<file path="config.mk">
export PLATFORM = asap7
export DESIGN_NAME = systolic_skew_feeder
export DESIGN_NICKNAME = d
export VERILOG_FILES = /design/src/rtl/tpu_pkg.sv /design/src/rtl/systolic_skew_feeder_skew_lane.sv /design/src/rtl/systolic_skew_feeder.sv
export SDC_FILE = /design/constraint.sdc
export NUM_CORES = 1
export LEC_CHECK = 0
export ABC_AREA = 1
export BUFFER_PORTS_ARGS = -buffer_cell BUFx2_ASAP7_75t_R
export CAP_MARGIN = 20
export CORE_MARGIN = 1
export CORE_UTILIZATION = 40
export CORNER = TC
export DETAILED_ROUTE_END_ITERATION = 12
export PLACE_DENSITY = 0.6
export RECOVER_POWER = 50
export SKIP_CTS_REPAIR_TIMING = 1
export SLEW_MARGIN = 20
export SYNTH_ARGS = -nofsm -noshare
export SYNTH_HDL_FRONTEND = slang
export SYNTH_HIERARCHICAL = 1
export SYNTH_MINIMUM_KEEP_SIZE = 0
export SYNTH_SLANG_ARGS = --single-unit
</file>
<file path="constraint.sdc">
# times in ps, capacitances in fF
create_clock -name clk -period 610 [get_ports clk]
set_clock_uncertainty 5 [all_clocks]
set_input_delay 0 -clock clk [delete_from_list [all_inputs] [get_ports clk]]
set_output_delay 0 -clock clk [all_outputs]
set_load 1 [all_outputs]
</file>
<file path="src/rtl/tpu_pkg.sv">
// Shared constants and the transfer FSM state type, used by the operand
// feeder and the future result drain of the tpumac systolic array.
package tpu_pkg;

    localparam int BITS_AB_DEF = 8;
    localparam int DIM_DEF     = 8;

    typedef enum logic [1:0] {
        IDLE   = 2'd0,
        STREAM = 2'd1,
        DRAIN  = 2'd2,
        DONE   = 2'd3
    } xfer_state_e;

endpackage

</file>
<file path="src/rtl/systolic_skew_feeder_skew_lane.sv">
// One skew lane: an enable-gated shift chain of DEPTH stages.
// The chain only moves on advance cycles, so a stall freezes the lane.
module skew_lane #(
    parameter int W     = 8,
    parameter int DEPTH = 1
) (
    input  logic         clk,
    input  logic         rst_n,
    input  logic         en,
    input  logic [W-1:0] din,
    output logic [W-1:0] dout
);

    logic [W-1:0] stage_q [DEPTH];

    always_ff @(posedge clk or negedge rst_n) begin
        if (!rst_n) begin
            for (int k = 0; k < DEPTH; k++) stage_q[k] <= '0;
        end else if (en) begin
            stage_q[0] <= din;
            for (int k = 1; k < DEPTH; k++) stage_q[k] <= stage_q[k-1];
        end
    end

    assign dout = stage_q[DEPTH-1];

endmodule

</file>
<file path="src/rtl/systolic_skew_feeder.sv">
// Operand feeder that re-times DIM-lane vectors into a diagonal wavefront.
// Optional stall counter output is enabled by defining FEEDER_STALL_CNT_EN.
module systolic_skew_feeder
    import tpu_pkg::*;
#(
    parameter int BITS_AB = BITS_AB_DEF,
    parameter int DIM     = DIM_DEF,
    parameter int LEN_W   = 16
) (
    input  logic                   clk,
    input  logic                   rst_n,
    input  logic                   start,
    input  logic [LEN_W-1:0]       len,
    input  logic                   in_valid,
    output logic                   in_ready,
    input  logic [DIM*BITS_AB-1:0] in_data,
    output logic [DIM*BITS_AB-1:0] out_data,
    output logic                   out_en,
    output logic                   busy,
    output logic                   done
`ifdef FEEDER_STALL_CNT_EN
    ,
    output logic [15:0]            stall_cycles
`endif
);

    localparam int DW = (DIM > 2) ? $clog2(DIM) : 1;

    xfer_state_e            state_q, state_d;
    logic [LEN_W-1:0]       len_q, len_d;
    logic [LEN_W-1:0]       accCnt_q, accCnt_d;
    logic [DW-1:0]          drainCnt_q, drainCnt_d;
    logic                   outEn_q, done_q;
    logic                   advance;
    logic [DIM*BITS_AB-1:0] laneIn;

    always_ff @(posedge clk or negedge rst_n) begin
        if (!rst_n) begin
            state_q    <= IDLE;
            len_q      <= '0;
            accCnt_q   <= '0;
            drainCnt_q <= '0;
            outEn_q    <= 1'b0;
            done_q     <= 1'b0;
        end else begin
            state_q    <= state_d;
            len_q      <= len_d;
            accCnt_q   <= accCnt_d;
            drainCnt_q <= drainCnt_d;
            outEn_q    <= advance;
            done_q     <= (state_q == DONE);
        end
    end

    // Drain feeds zeros so the last vector walks out of the deepest lane.
    always_comb begin
        state_d    = state_q;
        len_d      = len_q;
        accCnt_d   = accCnt_q;
        drainCnt_d = drainCnt_q;
        advance    = 1'b0;
        laneIn     = '0;
        case (state_q)
            IDLE: begin
                if (start) begin
                    len_d      = len;
                    accCnt_d   = '0;
                    drainCnt_d = '0;
                    state_d    = (len == '0) ? DONE : STREAM;
                end
            end
            STREAM: begin
                if (in_valid) begin
                    advance  = 1'b1;
                    laneIn   = in_data;
                    accCnt_d = accCnt_q + 1'b1;
                    if (accCnt_q == len_q - 1'b1) state_d = (DIM > 1) ? DRAIN : DONE;
                end
            end
            DRAIN: begin
                advance    = 1'b1;
                drainCnt_d = drainCnt_q + 1'b1;
                if (drainCnt_q == DW'(DIM - 2)) state_d = DONE;
            end
            DONE: state_d = IDLE;
            default: state_d = IDLE;
        endcase
    end

    for (genvar i = 0; i < DIM; i++) begin : gLane
        skew_lane #(
            .W     (BITS_AB),
            .DEPTH (i + 1)
        ) uLane (
            .clk   (clk),
            .rst_n (rst_n),
            .en    (advance),
            .din   (laneIn[i*BITS_AB +: BITS_AB]),
            .dout  (out_data[i*BITS_AB +: BITS_AB])
        );
    end

    assign in_ready = (state_q == STREAM);
    assign busy     = (state_q != IDLE);
    assign out_en   = outEn_q;
    assign done     = done_q;

`ifdef FEEDER_STALL_CNT_EN
    logic [15:0] stall_q;

    always_ff @(posedge clk or negedge rst_n) begin
        if (!rst_n) begin
            stall_q <= '0;
        end else if (state_q == IDLE && start) begin
            stall_q <= '0;
        end else if (state_q == STREAM && !in_valid && stall_q != 16'hFFFF) begin
            stall_q <= stall_q + 16'd1;
        end
    end

    assign stall_cycles = stall_q;
`endif

endmodule

</file>
---- After elaboration in Yosys (flattened, before gate mapping) ----
Index checks and enable logic that the tools add are counted.
Widths: inputs -> output; s select.
storage, ports and cells
  flip-flop bits (word level) ............. 327
  input bits .............................. 84
operators by class
  add/sub/neg operators ................... 3
  eq/ne operators ......................... 9
  multiplexer cells ....................... 15
  reduce and logical (&&, ||, !) cells .... 9
operators by type and width
  operator               number
  $mux 64                2
  $mux 16                2
  $pmux 16 s2            1
  $add 16x1->16 const B  1
  $eq 16x16->1           1
  $logic_not 16->1       1
  $sub 16x1->16 const B  1
  $mux 2                 5
  $pmux 2 s4             1
  $ne 2x2->1 const B     3
  $pmux 3 s2             1
  $reduce_bool 2->1      3
  $eq 2x2->1 const B     2
  $reduce_and 2->1       2
  $reduce_and 4->1       1
  $add 3x1->3 const B    1
  $eq 3x3->1 const B     1
  $mux 3                 1
  $reduce_and 3->1       1
  $eq 2x1->1 const B     1
  $logic_not 2->1        1
  $ne 2x1->1 const B     1
  $pmux 1 s2             1
  $mux 1                 1

---- Longest topological paths before layout ----
Gate-level depths: netlist (run 1).
  depth in word-level cells ............... 5
  gate-level depth with buffers ........... 12
  depth with buffers taken out ............ 11

---- Modules after synthesis ----
The synthesis (run 1) kept the hierarchy.
modules (own cells, without submodules)
  module                      instances  cells each  area each (µm²)  sequential area each (µm²)
  skew_lane (gLane[7].uLane)  1          336         46.714           24.261
  skew_lane (gLane[6].uLane)  1          294         46.656           21.228
  systolic_skew_feeder        1          357         44.804           14.784
  skew_lane (gLane[5].uLane)  1          252         34.963           18.196
  skew_lane (gLane[4].uLane)  1          210         28.941           15.163
  skew_lane (gLane[3].uLane)  1          169         25.982           12.131
  skew_lane (gLane[2].uLane)  1          127         18.925           9.098
  skew_lane (gLane[1].uLane)  1          85          12.918           6.065
  skew_lane (gLane[0].uLane)  1          35          5.584            3.033

---- Least setup slack after synthesis (run 1) ----
Ideal clock, no wire load.
  path kind ............................... register to register
  from .................................... register state_q[1]
  to ...................................... register gLane[7].uLane.stage_q, in the netlist gLane[7].uLane/dout[0]
  arrival ................................. 412.0 ps
  data required time ...................... 584.0 ps
  setup slack ............................. 171.9 ps
  cell stages (with the launch flop) ...... 12
  path buffers ............................ 5
  clock period less this slack ............ 438.1 ps
  cells stage by stage .................... DFFASRHQNx1 > INVx1 > NOR2x1 > BUFx2 > BUFx2 > AO21x1 > BUFx6f > INVx3 > BUFx12f > BUFx12f > NAND2x1 > NAND2x2
between the ends
  longest elaborated chain between the ends .. 2
  elaborated cells on any way between the ends .. 3
  classes of those cells .................. eq/ne (2); mux (1)
RTL lines
  element                   line                                  text
  start: declaration        systolic_skew_feeder.sv:29            xfer_state_e state_q, state_d;
  start signal: assignment  systolic_skew_feeder.sv:46            state_q <= state_d;
  $eq 2x1->1                -
  via in_ready              systolic_skew_feeder.sv:15            output logic in_ready,
  $pmux 1 s2                systolic_skew_feeder.sv:63            case (state_q)
  via advance               systolic_skew_feeder.sv:34            logic advance;
  end: declaration          systolic_skew_feeder_skew_lane.sv:14  logic [W-1:0] stage_q [DEPTH];
The timed path passes the listed nets, and every way through them passes these cells.
A chain may end at the register's enable or synchronous reset.

---- Worst setup path after layout (run 1) ----
  from .................................... register state_q[0]
  to ...................................... register gLane[3].uLane/stage_q[25] in the netlist's numbering
between the ends
  longest elaborated chain between the ends .. 2
  elaborated cells on any way between the ends .. 4
  classes of those cells .................. eq/ne (2); mux (2)
RTL lines
  element                                          line
  $eq 2x2->1 / $eq 2x1->1 (equally long branches)  systolic_skew_feeder.sv:63
  $pmux 1 s2 (*)                                   systolic_skew_feeder.sv:63
  via advance                                      systolic_skew_feeder.sv:34
  end: declaration                                 systolic_skew_feeder_skew_lane.sv:14
Mark *: on every way through the listed nets, which the timed path passes. The rest lies on a longest branch.

==> reports/summary.txt, run 1 <==
YOSYS
--------------------------------------------------------------------------------
Synth area leader ................................................. DFFASRHQNx1_ASAP7_75t_R
Distinct cell type count of the synthesized netlist ...............           39
Top-count cell post-synth ......................................... NAND2x1_ASAP7_75t_R
Syn Area/Cell .....................................................    0.142 µm²
Share of the synthesized area in the top cell type ................        46.7%
Yosys reg bits ....................................................          327
Share of synthesized flip-flops with an asynchronous set or reset .         100%
Mapped Cells ......................................................         1865
Most frequent cells after synthesis ............................... 586 x NAND2x1_ASAP7_75t_R, 327 x DFFASRHQNx1_ASAP7_75t_R, 308 x INVx1_ASAP7_75t_R, 177 x NAND2x2_ASAP7_75t_R, 81 x BUFx2_ASAP7_75t_R
Fraction of the yosys area taken by sequential cells ..............        46.7%
Most common flop cell mapped by yosys ............................. DFFASRHQNx1_ASAP7_75t_R
Synth Warn # ......................................................           40
Area of the mapped netlist ........................................      265 µm²
Synth area leaders ................................................ DFFASRHQNx1_ASAP7_75t_R 47%, NAND2x1_ASAP7_75t_R 19%, NAND2x2_ASAP7_75t_R 9.7%

CLOCKING
--------------------------------------------------------------------------------
CTS Root Cell ..................................................... BUFx8_ASAP7_75t_R
CTS buffer count ..................................................           20
Clock tree from TritonCTS .........................................        built
CTS clk-pin slew, worst paths .....................................        18 ps
Clk buf depth .....................................................            3
Maximum level of the CTS H-tree ...................................            1
Clock network latency to the later pin of the worst-skew pair .....        92 ps
Sinks on Clock Net ................................................          327

TIMING
--------------------------------------------------------------------------------
Pin slew with the least headroom to its limit .....................       422 ps
Final slew viol count .............................................          285
Minimum clock period ..............................................       507 ps
TNS Setup .........................................................         0 ps
Peak Freq .........................................................     1970 MHz
Share of the clock period used by the worst path after layout .....        83.2%
Finish-stage setup viols ..........................................            0
Final hold violations .............................................            0
Setup repair after global routing missed its margin ...............        false
Final worst hold slack ............................................      1.24 ps
Worst slew margin relative to its limit ...........................       -32.0%

POWER
--------------------------------------------------------------------------------
Proportion of power drawn by the clock network ....................        19.9%
Share of total power in sequential cells ..........................        31.4%
P_int .............................................................      1380 µW
Leakage dissipation ...............................................     0.230 µW
Net switching power ...............................................      1150 µW
Share of power burned in combinational logic ......................        48.7%
Peak VDD IR .......................................................      5.17 mV
Cell Pwr Density ..................................................  7970 mW/mm²
Total Power .......................................................      2530 µW
Switching share of total power ....................................        45.5%

CRITICAL PATH
--------------------------------------------------------------------------------
Stage delay of the slowest cell on the critical path ..............        83 ps
Endpoint of the worst register-to-register path ................... gLane[3].uLane/stage_q[25]
Cell with the most instances on the worst path .................... BUFx2_ASAP7_75t_R
Ordered list of cells on the worst path ........................... INVx1 > NOR2x1 > AO21x2 > BUFx10 > BUFx6f > NAND2x1 > BUFx2 > OAI21x1 > BUFx2
Crit path capture type ............................................         flop
Critical path buffers and inverters ...............................            5
Arrival time at the worst endpoint ................................       584 ps
Logic depth of the worst register-to-register path ................            9
Highest net fanout along the worst path ...........................          100
Path type of the worst setup path .................................   reg -> reg
Standard cell with the maximum stage delay on the critical path ... DFFASRHQNx1_ASAP7_75t_R
Worst setup SP type ...............................................         flop
Reg-to-Reg Start ..................................................   state_q[0]
Data required time at the worst endpoint ..........................       687 ps
Family with the most delay on the worst path ...................... buffers and inverters
Flop-to-flop setup slack ..........................................       103 ps

FLOORPLANNING
--------------------------------------------------------------------------------
Floorplan row count ...............................................           95
Die width .........................................................      27.8 µm
Full die area .....................................................      771 µm²
Die H .............................................................      27.8 µm
Initial standard-cell utilization of the core .....................        40.3%
Core Area .........................................................      659 µm²
Count of pins on the block boundary ...............................          152

DETAILED ROUTING
--------------------------------------------------------------------------------
Wire length after detailed routing ................................      4350 µm
Final antenna-violating net count .................................            0
Post-detailed-route wirelength per cell ...........................      1.53 µm
Routed via count ..................................................        16000
Pre-antenna DRT Iters .............................................            5
First DRT Iteration DRCs ..........................................          386
Residual DRC count ................................................            0
Vias per Instance .................................................         5.62

CELLS AND AREA
--------------------------------------------------------------------------------
Number of nets in the layout ......................................         2686
Fraction of layout cells with a size suffix above 1 ...............        31.1%
Finished Layout Cells .............................................         2852
Post-synthesis to final-layout area growth ........................        19.5%
ANT cells .........................................................            0
Count of fill cells added during filler insertion .................         3396

GLOBAL ROUTE
--------------------------------------------------------------------------------
Total global routing track utilization ............................        6.39%
GR Overflow Total .................................................            0
Pin count of the biggest net entering global routing ..............          101
Via count of the first global-routing pass ........................        14300
Wire length of the first global-routing pass ......................      6710 µm

RUN
--------------------------------------------------------------------------------
Max capacitance violation total ...................................            0

HOLD PATH
--------------------------------------------------------------------------------
Worst hold start ..................................................  in_data[60]
Worst hold path endpoint .......................................... gLane[7].uLane/stage_q[60]
Worst min path class ..............................................    in -> reg
Cells on Worst Hold Path ..........................................            8

STATUS
--------------------------------------------------------------------------------
Outcome ........................................................... finished, violations left
Failing checks .................................................... max-slew violations

PLACEMENT
--------------------------------------------------------------------------------
Final estimated routing congestion in global placement ............        0.540
Estimated wirelength of the detail-placed design ..................      2680 µm
Count of buffers inserted at the top-level ports ..................          151
Number of instances in the placed design ..........................         2448

-- worst min-delay path: cells and delay by family --
kind / cells / cell delay [ps]
buffers and inverters: 5 / 83
AOI/OAI and AO/OA: 1 / 7
and+or+nand+nor: 2 / 23
-- layer usage --
metal / routed length, µm / vias up / global-route usage [%]
M1: - / 6499 / -
M2: 1730 / 8875 / 14.8
M3: 2230 / 518 / 13.6
M4: 243 / 137 / 1.36
M5: 143 / 2 / 1.38
M6: 0 / 2 / 0
M7: 4 / - / 0
-- cells in the final DEF (no fill, tap or decap), types with 5 or more instances in the layout --
cell                     instances
NAND2x1_ASAP7_75t_R            586
BUFx2_ASAP7_75t_R              525
DFFASRHQNx1_ASAP7_75t_R        327
TIEHIx1_ASAP7_75t_R            327
INVx1_ASAP7_75t_R              311
NAND2x2_ASAP7_75t_R            177
OAI21x1_ASAP7_75t_R             77
AND3x1_ASAP7_75t_R              74
NOR2x1_ASAP7_75t_R              44
AO21x1_ASAP7_75t_R              23
XOR2x2_ASAP7_75t_R              21
BUFx16f_ASAP7_75t_R             18
INVx2_ASAP7_75t_R               18
NAND3x1_ASAP7_75t_R              8
BUFx8_ASAP7_75t_R                8
AND2x2_ASAP7_75t_R               6
BUFx10_ASAP7_75t_R               6
OA21x2_ASAP7_75t_R               5
INVx3_ASAP7_75t_R                5
AO32x1_ASAP7_75t_R               5
BUFx3_ASAP7_75t_R                5
-- final cells by class --
| cell class | instances | area, µm² | share of cell area [%] |
|---|---|---|---|
| Inverter | 335 | 15.3 | 4.83 |
| Clock buffer | 31 | 8.06 | 2.54 |
| Timing Repair Buffer | 534 | 39.5 | 12.4 |
| Sequential cell | 327 | 124 | 39.1 |
| Tie cell | 327 | 14.3 | 4.51 |
| Clock inverter | 3 | 0.467 | 0.147 |
| Multi-Input combinational cell | 1057 | 109 | 34.3 |
| Tap cell | 238 | 6.94 | 2.19 |
-- through the flow --
stage / worst slack [ps] / area (µm²) / utilization, %
after global placement: 169 / 282 / 42.8
final: 103 / 317 / 48.1
after floorplan: 172 / 279 / -
after CTS: 156 / 291 / 44.1
after global routing: 86.4 / 317 / 48.1
after detailed placement: 164 / 282 / 42.8
-- registers in the layout, indices dropped and copies added (netlist names) --
signal               cells
drainCnt_q               3
gLane.uLane/stage_q    224
done                     1
state_q                  2
len_q                   16
out_en                   1
accCnt_q                16
gLane.uLane/dout        64
-- power groups by stage --
stage	clock network (µW)	logic [µW]	registers, µW
5_1_grt	532	1300	804
2_1_floorplan	0	1260	793
3_5_place_dp	0	1150	807
4_1_cts	515	1150	796
3_3_place_gp	0	1140	805
6_report	505	1230	794
-- cell families after synthesis --
family	count (synthesis)	share of synthesized area, %
DFF	327	46.7
other	9	0.148
xor gates and xnor gates	26	1.59
and+or+nand+nor	912	34.4
AOI/OAI and AO/OA	119	4.98
buffers and inverters	472	12.2
-- worst max path at each step --
stage	slack [ps]	cells past startpoint	start	endpoint
after floorplan	172	11	state_q[1]	gLane[7].uLane/dout[0]
after global placement	169	7	state_q[0]	gLane[3].uLane/dout[1]
after detailed placement	164	7	state_q[0]	gLane[3].uLane/dout[1]
after CTS	156	7	state_q[0]	gLane[3].uLane/dout[1]
after global routing	86	9	state_q[0]	gLane[3].uLane/stage_q[25]
final	103	9	state_q[0]	gLane[3].uLane/stage_q[25]
Power figures use the tool's default switching activity.
==> run 2: changes to the inputs <==
ABC_AREA = 0   (was 1)
clock period = 480 ps   (was 610 ps; I/O delays follow)
==> run 2 against run 1 <==
The run ends with max-capacitance violations, max-slew violations unresolved. Die area fell by 13%. Flip-flop and latch count did not move. Global-route usage fell by 0.16 points. Largest cell class unchanged. Highest routed layer is now M5. Cell count fell by 14%. Sequential share of layout area rose by 5.3 points. Routed wire length fell by 14%. Critical endpoint is now gLane[3].uLane/stage_q[29]. Sequential power rose by 7.7%. Critical path depth fell by 4. Power fell by 27%. Hold slack improved by 6.2 ps.
==> reports/summary.txt, run 2 <==
PLACEMENT
--------------------------------------------------------------------------------
Final estimated routing congestion in global placement ............        0.535   -0.89%
Pre-CTS setup slack ...............................................       104 ps   -60.3 ps
Count of buffers inserted at the top-level ports ..................          151   unchanged
Estimated wirelength of the detail-placed design ..................      2250 µm   -16%
Number of instances in the placed design ..........................         2076   -15%

YOSYS
--------------------------------------------------------------------------------
Fraction of the yosys area taken by sequential cells ..............        54.2%   +7.5 points
Most common flop cell mapped by yosys ............................. DFFASRHQNx1_ASAP7_75t_R
Simple-gate area share of the yosys netlist .......................        17.6%   -17 points
Synth Warn # ......................................................           40   unchanged
Top-count cell post-synth ......................................... DFFASRHQNx1_ASAP7_75t_R
Yosys reg bits ....................................................          327   unchanged
Syn Area/Cell .....................................................    0.148 µm²   +3.9%
Mapped Cells ......................................................         1547   -17%
Synth area leaders ................................................ DFFASRHQNx1_ASAP7_75t_R 54%, OA21x2_ASAP7_75t_R 10%, NAND2x1_ASAP7_75t_R 8.9%
Area of the mapped netlist ........................................      229 µm²   -14%
Most frequent cells after synthesis ............................... 327 x DFFASRHQNx1_ASAP7_75t_R, 261 x INVx1_ASAP7_75t_R, 234 x NAND2x1_ASAP7_75t_R, 230 x OA21x2_ASAP7_75t_R, 79 x NOR2x1_ASAP7_75t_R
Share of synthesized flip-flops with an asynchronous set or reset .         100%   unchanged
Distinct cell type count of the synthesized netlist ...............           36   -7.7%
Compound-cell area share of the yosys netlist .....................        15.3%   +10 points
Adder and majority cell fraction of the synthesized area ..........      0.0574%   +0.057 points
Largest family of logic cells by synthesized area ................. simple AND/OR/NAND/NOR gates
Share of the synthesized area in the top cell type ................        54.2%   +7.5 points
Synth area leader ................................................. DFFASRHQNx1_ASAP7_75t_R
Xor/xnor cell area share of the yosys netlist .....................        1.05%   -0.54 points

CLOCKING
--------------------------------------------------------------------------------
CTS buffer count ..................................................           20   unchanged
CTS clk-pin slew, worst paths .....................................        19 ps   about the same
CTS Root Cell ..................................................... BUFx8_ASAP7_75t_R
Clock network latency to the later pin of the worst-skew pair .....        90 ps   -2 ps
Maximum level of the CTS H-tree ...................................            1   unchanged
Clk buf depth .....................................................            3   unchanged
Sinks on Clock Net ................................................          327   unchanged
Clock tree from TritonCTS .........................................        built

CRITICAL PATH
--------------------------------------------------------------------------------
Worst setup SP type ...............................................         flop
Highest net fanout along the worst path ...........................          120   +20%
Startpoint of the worst setup timing path .........................   state_q[1]
Last element of the critical path ................................. gLane[3].uLane/stage_q[29]
Arrival time at the worst endpoint ................................       502 ps   -82 ps
Reg-to-Reg Start ..................................................   state_q[1]
Flop-to-flop setup slack ..........................................        52 ps   -50 ps
Path type of the worst setup path .................................   reg -> reg
Endpoint of the worst register-to-register path ................... gLane[3].uLane/stage_q[29]
Data required time at the worst endpoint ..........................       555 ps   -132 ps
Logic depth of the worst register-to-register path ................            5   -4
Crit path capture type ............................................         flop

TIMING
--------------------------------------------------------------------------------
Final worst hold slack ............................................      7.41 ps   +6.17 ps
TNS Setup .........................................................         0 ps   unchanged
Peak Freq .........................................................     2340 MHz   +19%
Pin slew with the least headroom to its limit .....................       500 ps   +78.0 ps
Final hold violations .............................................            0   unchanged
Final slew viol count .............................................          213   -25%
Setup repair after global routing missed its margin ...............        false
Worst slew margin relative to its limit ...........................       -56.4%   -24 points
Finish-stage setup viols ..........................................            0   unchanged
Minimum clock period ..............................................       428 ps   -79.7 ps
Share of the clock period used by the worst path after layout .....        89.1%   +5.9 points
Worst-case setup margin in the final layout .......................      52.3 ps   -50.3 ps

FLOORPLANNING
--------------------------------------------------------------------------------
Initial standard-cell utilization of the core .....................        40.3%   +0.076 points
Count of pins on the block boundary ...............................          152   unchanged
Core Area .........................................................      567 µm²   -14%
Die width .........................................................      25.9 µm   -6.7%
Full die area .....................................................      672 µm²   -13%
Die H .............................................................      25.9 µm   -6.7%
Floorplan row count ...............................................           88   -7.4%

POWER
--------------------------------------------------------------------------------
Net switching power ...............................................       531 µW   -54%
Share of total power in sequential cells ..........................        46.4%   +15 points
Cell Pwr Density ..................................................  6590 mW/mm²   -17%
Share of power burned in combinational logic ......................        20.8%   -28 points
Leakage dissipation ...............................................     0.191 µW   -17%
Switching share of total power ....................................        28.8%   -17 points
Proportion of power drawn by the clock network ....................        32.8%   +13 points
Peak VDD IR .......................................................      2.47 mV   -52%
P_int .............................................................      1310 µW   -4.8%

RUN
--------------------------------------------------------------------------------
Max capacitance violation total ...................................            1   +1

CELLS AND AREA
--------------------------------------------------------------------------------
Most used cells in the layout excluding fill and tap cells ........ 503 x BUFx2_ASAP7_75t_R, 327 x DFFASRHQNx1_ASAP7_75t_R, 327 x TIEHIx1_ASAP7_75t_R
Reg area ..........................................................      124 µm²   unchanged
Register containing the most flip-flops in the final layout ....... gLane.uLane/stage_q
Count of fill cells added during filler insertion .................         2906   -14%
ANT cells .........................................................            0   unchanged
Number of nets in the layout ......................................         2352   -12%
Number of flip-flops under the largest register name ..............          224   unchanged
Most common cell after layout, fill and taps aside ................ BUFx2_ASAP7_75t_R
Footprint of the multi-input gates ................................     77.9 µm²   -28%
Fraction of layout cells with a size suffix above 1 ...............        39.6%   +8.5 points
Post-synthesis to final-layout area growth ........................        22.2%
Core utilization of the finished layout ...........................        49.3%   +1.2 points
Finished Layout Cells .............................................         2456   -14%

GLOBAL ROUTE
--------------------------------------------------------------------------------
Wire length of the first global-routing pass ......................      5700 µm   -15%
Via count of the first global-routing pass ........................        12000   -16%
Pin count of the biggest net entering global routing ..............          121   +20%
GR Overflow Total .................................................            0   unchanged
Total global routing track utilization ............................        6.23%   -0.16 points

DETAILED ROUTING
--------------------------------------------------------------------------------
Post-detailed-route wirelength per cell ...........................      1.53 µm   +0.35%
First DRT Iteration DRCs ..........................................          327   -15%
Wire length after detailed routing ................................      3760 µm   -14%
Residual DRC count ................................................            0   unchanged
Final antenna-violating net count .................................            0   unchanged
Pre-antenna DRT Iters .............................................            4   -1
Vias per Instance .................................................         5.90   +4.9%
Routed via count ..................................................        14500   -9.7%

STATUS
--------------------------------------------------------------------------------
Failing checks .................................................... max-capacitance violations, max-slew violations
Outcome ........................................................... finished, violations left

HOLD PATH
--------------------------------------------------------------------------------
Worst min path class ..............................................    in -> reg
Cells on Worst Hold Path ..........................................            7   -1

## run 2: changes by cell type after synthesis, sizes merged, moves of 31 or more
cell,change
NAND2,-529
AO21,+64
NOR2,+31
OAI21,-67
AND3,-58
OA21,+225
AND2,+67
INV,-74
## run 2: per-layer routing
layer	vias to the layer above	routed length, µm	track usage, %
M1	5816	-	-
M2	7992	1570	15.1
M3	567	1830	12.4
M4	110	255	1.82
M5	0	112	1.22
M6	0	0	0
M7	-	0	0
## run 2: per-stage QoR
step | total power (µW) | cell area [µm²]
finish | 1840 | 280
floorplan | 1170 | 243
CTS | 1810 | 255
detailed placement | 1200 | 247
global placement | 1200 | 247
global route | 1910 | 280
## run 2: layout make-up
class | instances | area share [%]
Clock inverter | 6 | 0.276
Sequential cell | 327 | 44.3
Multi-Input combinational cell | 813 | 27.9
Tap cell | 176 | 1.84
Clock buffer | 28 | 2.57
Timing Repair Buffer | 518 | 13.9
Tie cell | 327 | 5.12
Inverter | 261 | 4.08
## run 2: worst min-delay path by stage
stage	from	to	slack, ps
global placement	rst_n	gLane[5].uLane/dout[3]	10
detailed placement	rst_n	gLane[5].uLane/dout[3]	10
CTS	rst_n	gLane[5].uLane/dout[3]	-91
global route	in_data[45]	gLane[5].uLane/stage_q[45]	5
finish	in_data[16]	gLane[2].uLane/stage_q[16]	7
floorplan	rst_n	accCnt_q[0]	-26
## run 2: worst max-delay path, cell delays in order (launching register included)
cell and delay [ps]:
DFFASRHQNx1_ASAP7_75t_R 98, INVx1_ASAP7_75t_R 41, AO21x2_ASAP7_75t_R 69, BUFx24_ASAP7_75t_R 53, AO21x2_ASAP7_75t_R 61, BUFx2_ASAP7_75t_R 20
## run 2: power groups by stage
stage          Combinational [µW]  Clock (µW)  Sequential, µW
6_report                      384         605             855
4_1_cts                       337         616             855
3_3_place_gp                  332           0             869
3_5_place_dp                  335           0             869
5_1_grt                       408         639             861
2_1_floorplan                 307           0             859
## run 2: logic make-up after synthesis
kind of cell / after synthesis
XOR/XNOR: 15
flip-flops: 327
other: 9
AO/OA/AOI/OAI: 346
buffers and inverters: 398
AND/OR/NAND/NOR: 451
adder cells (fa/ha/maj): 1
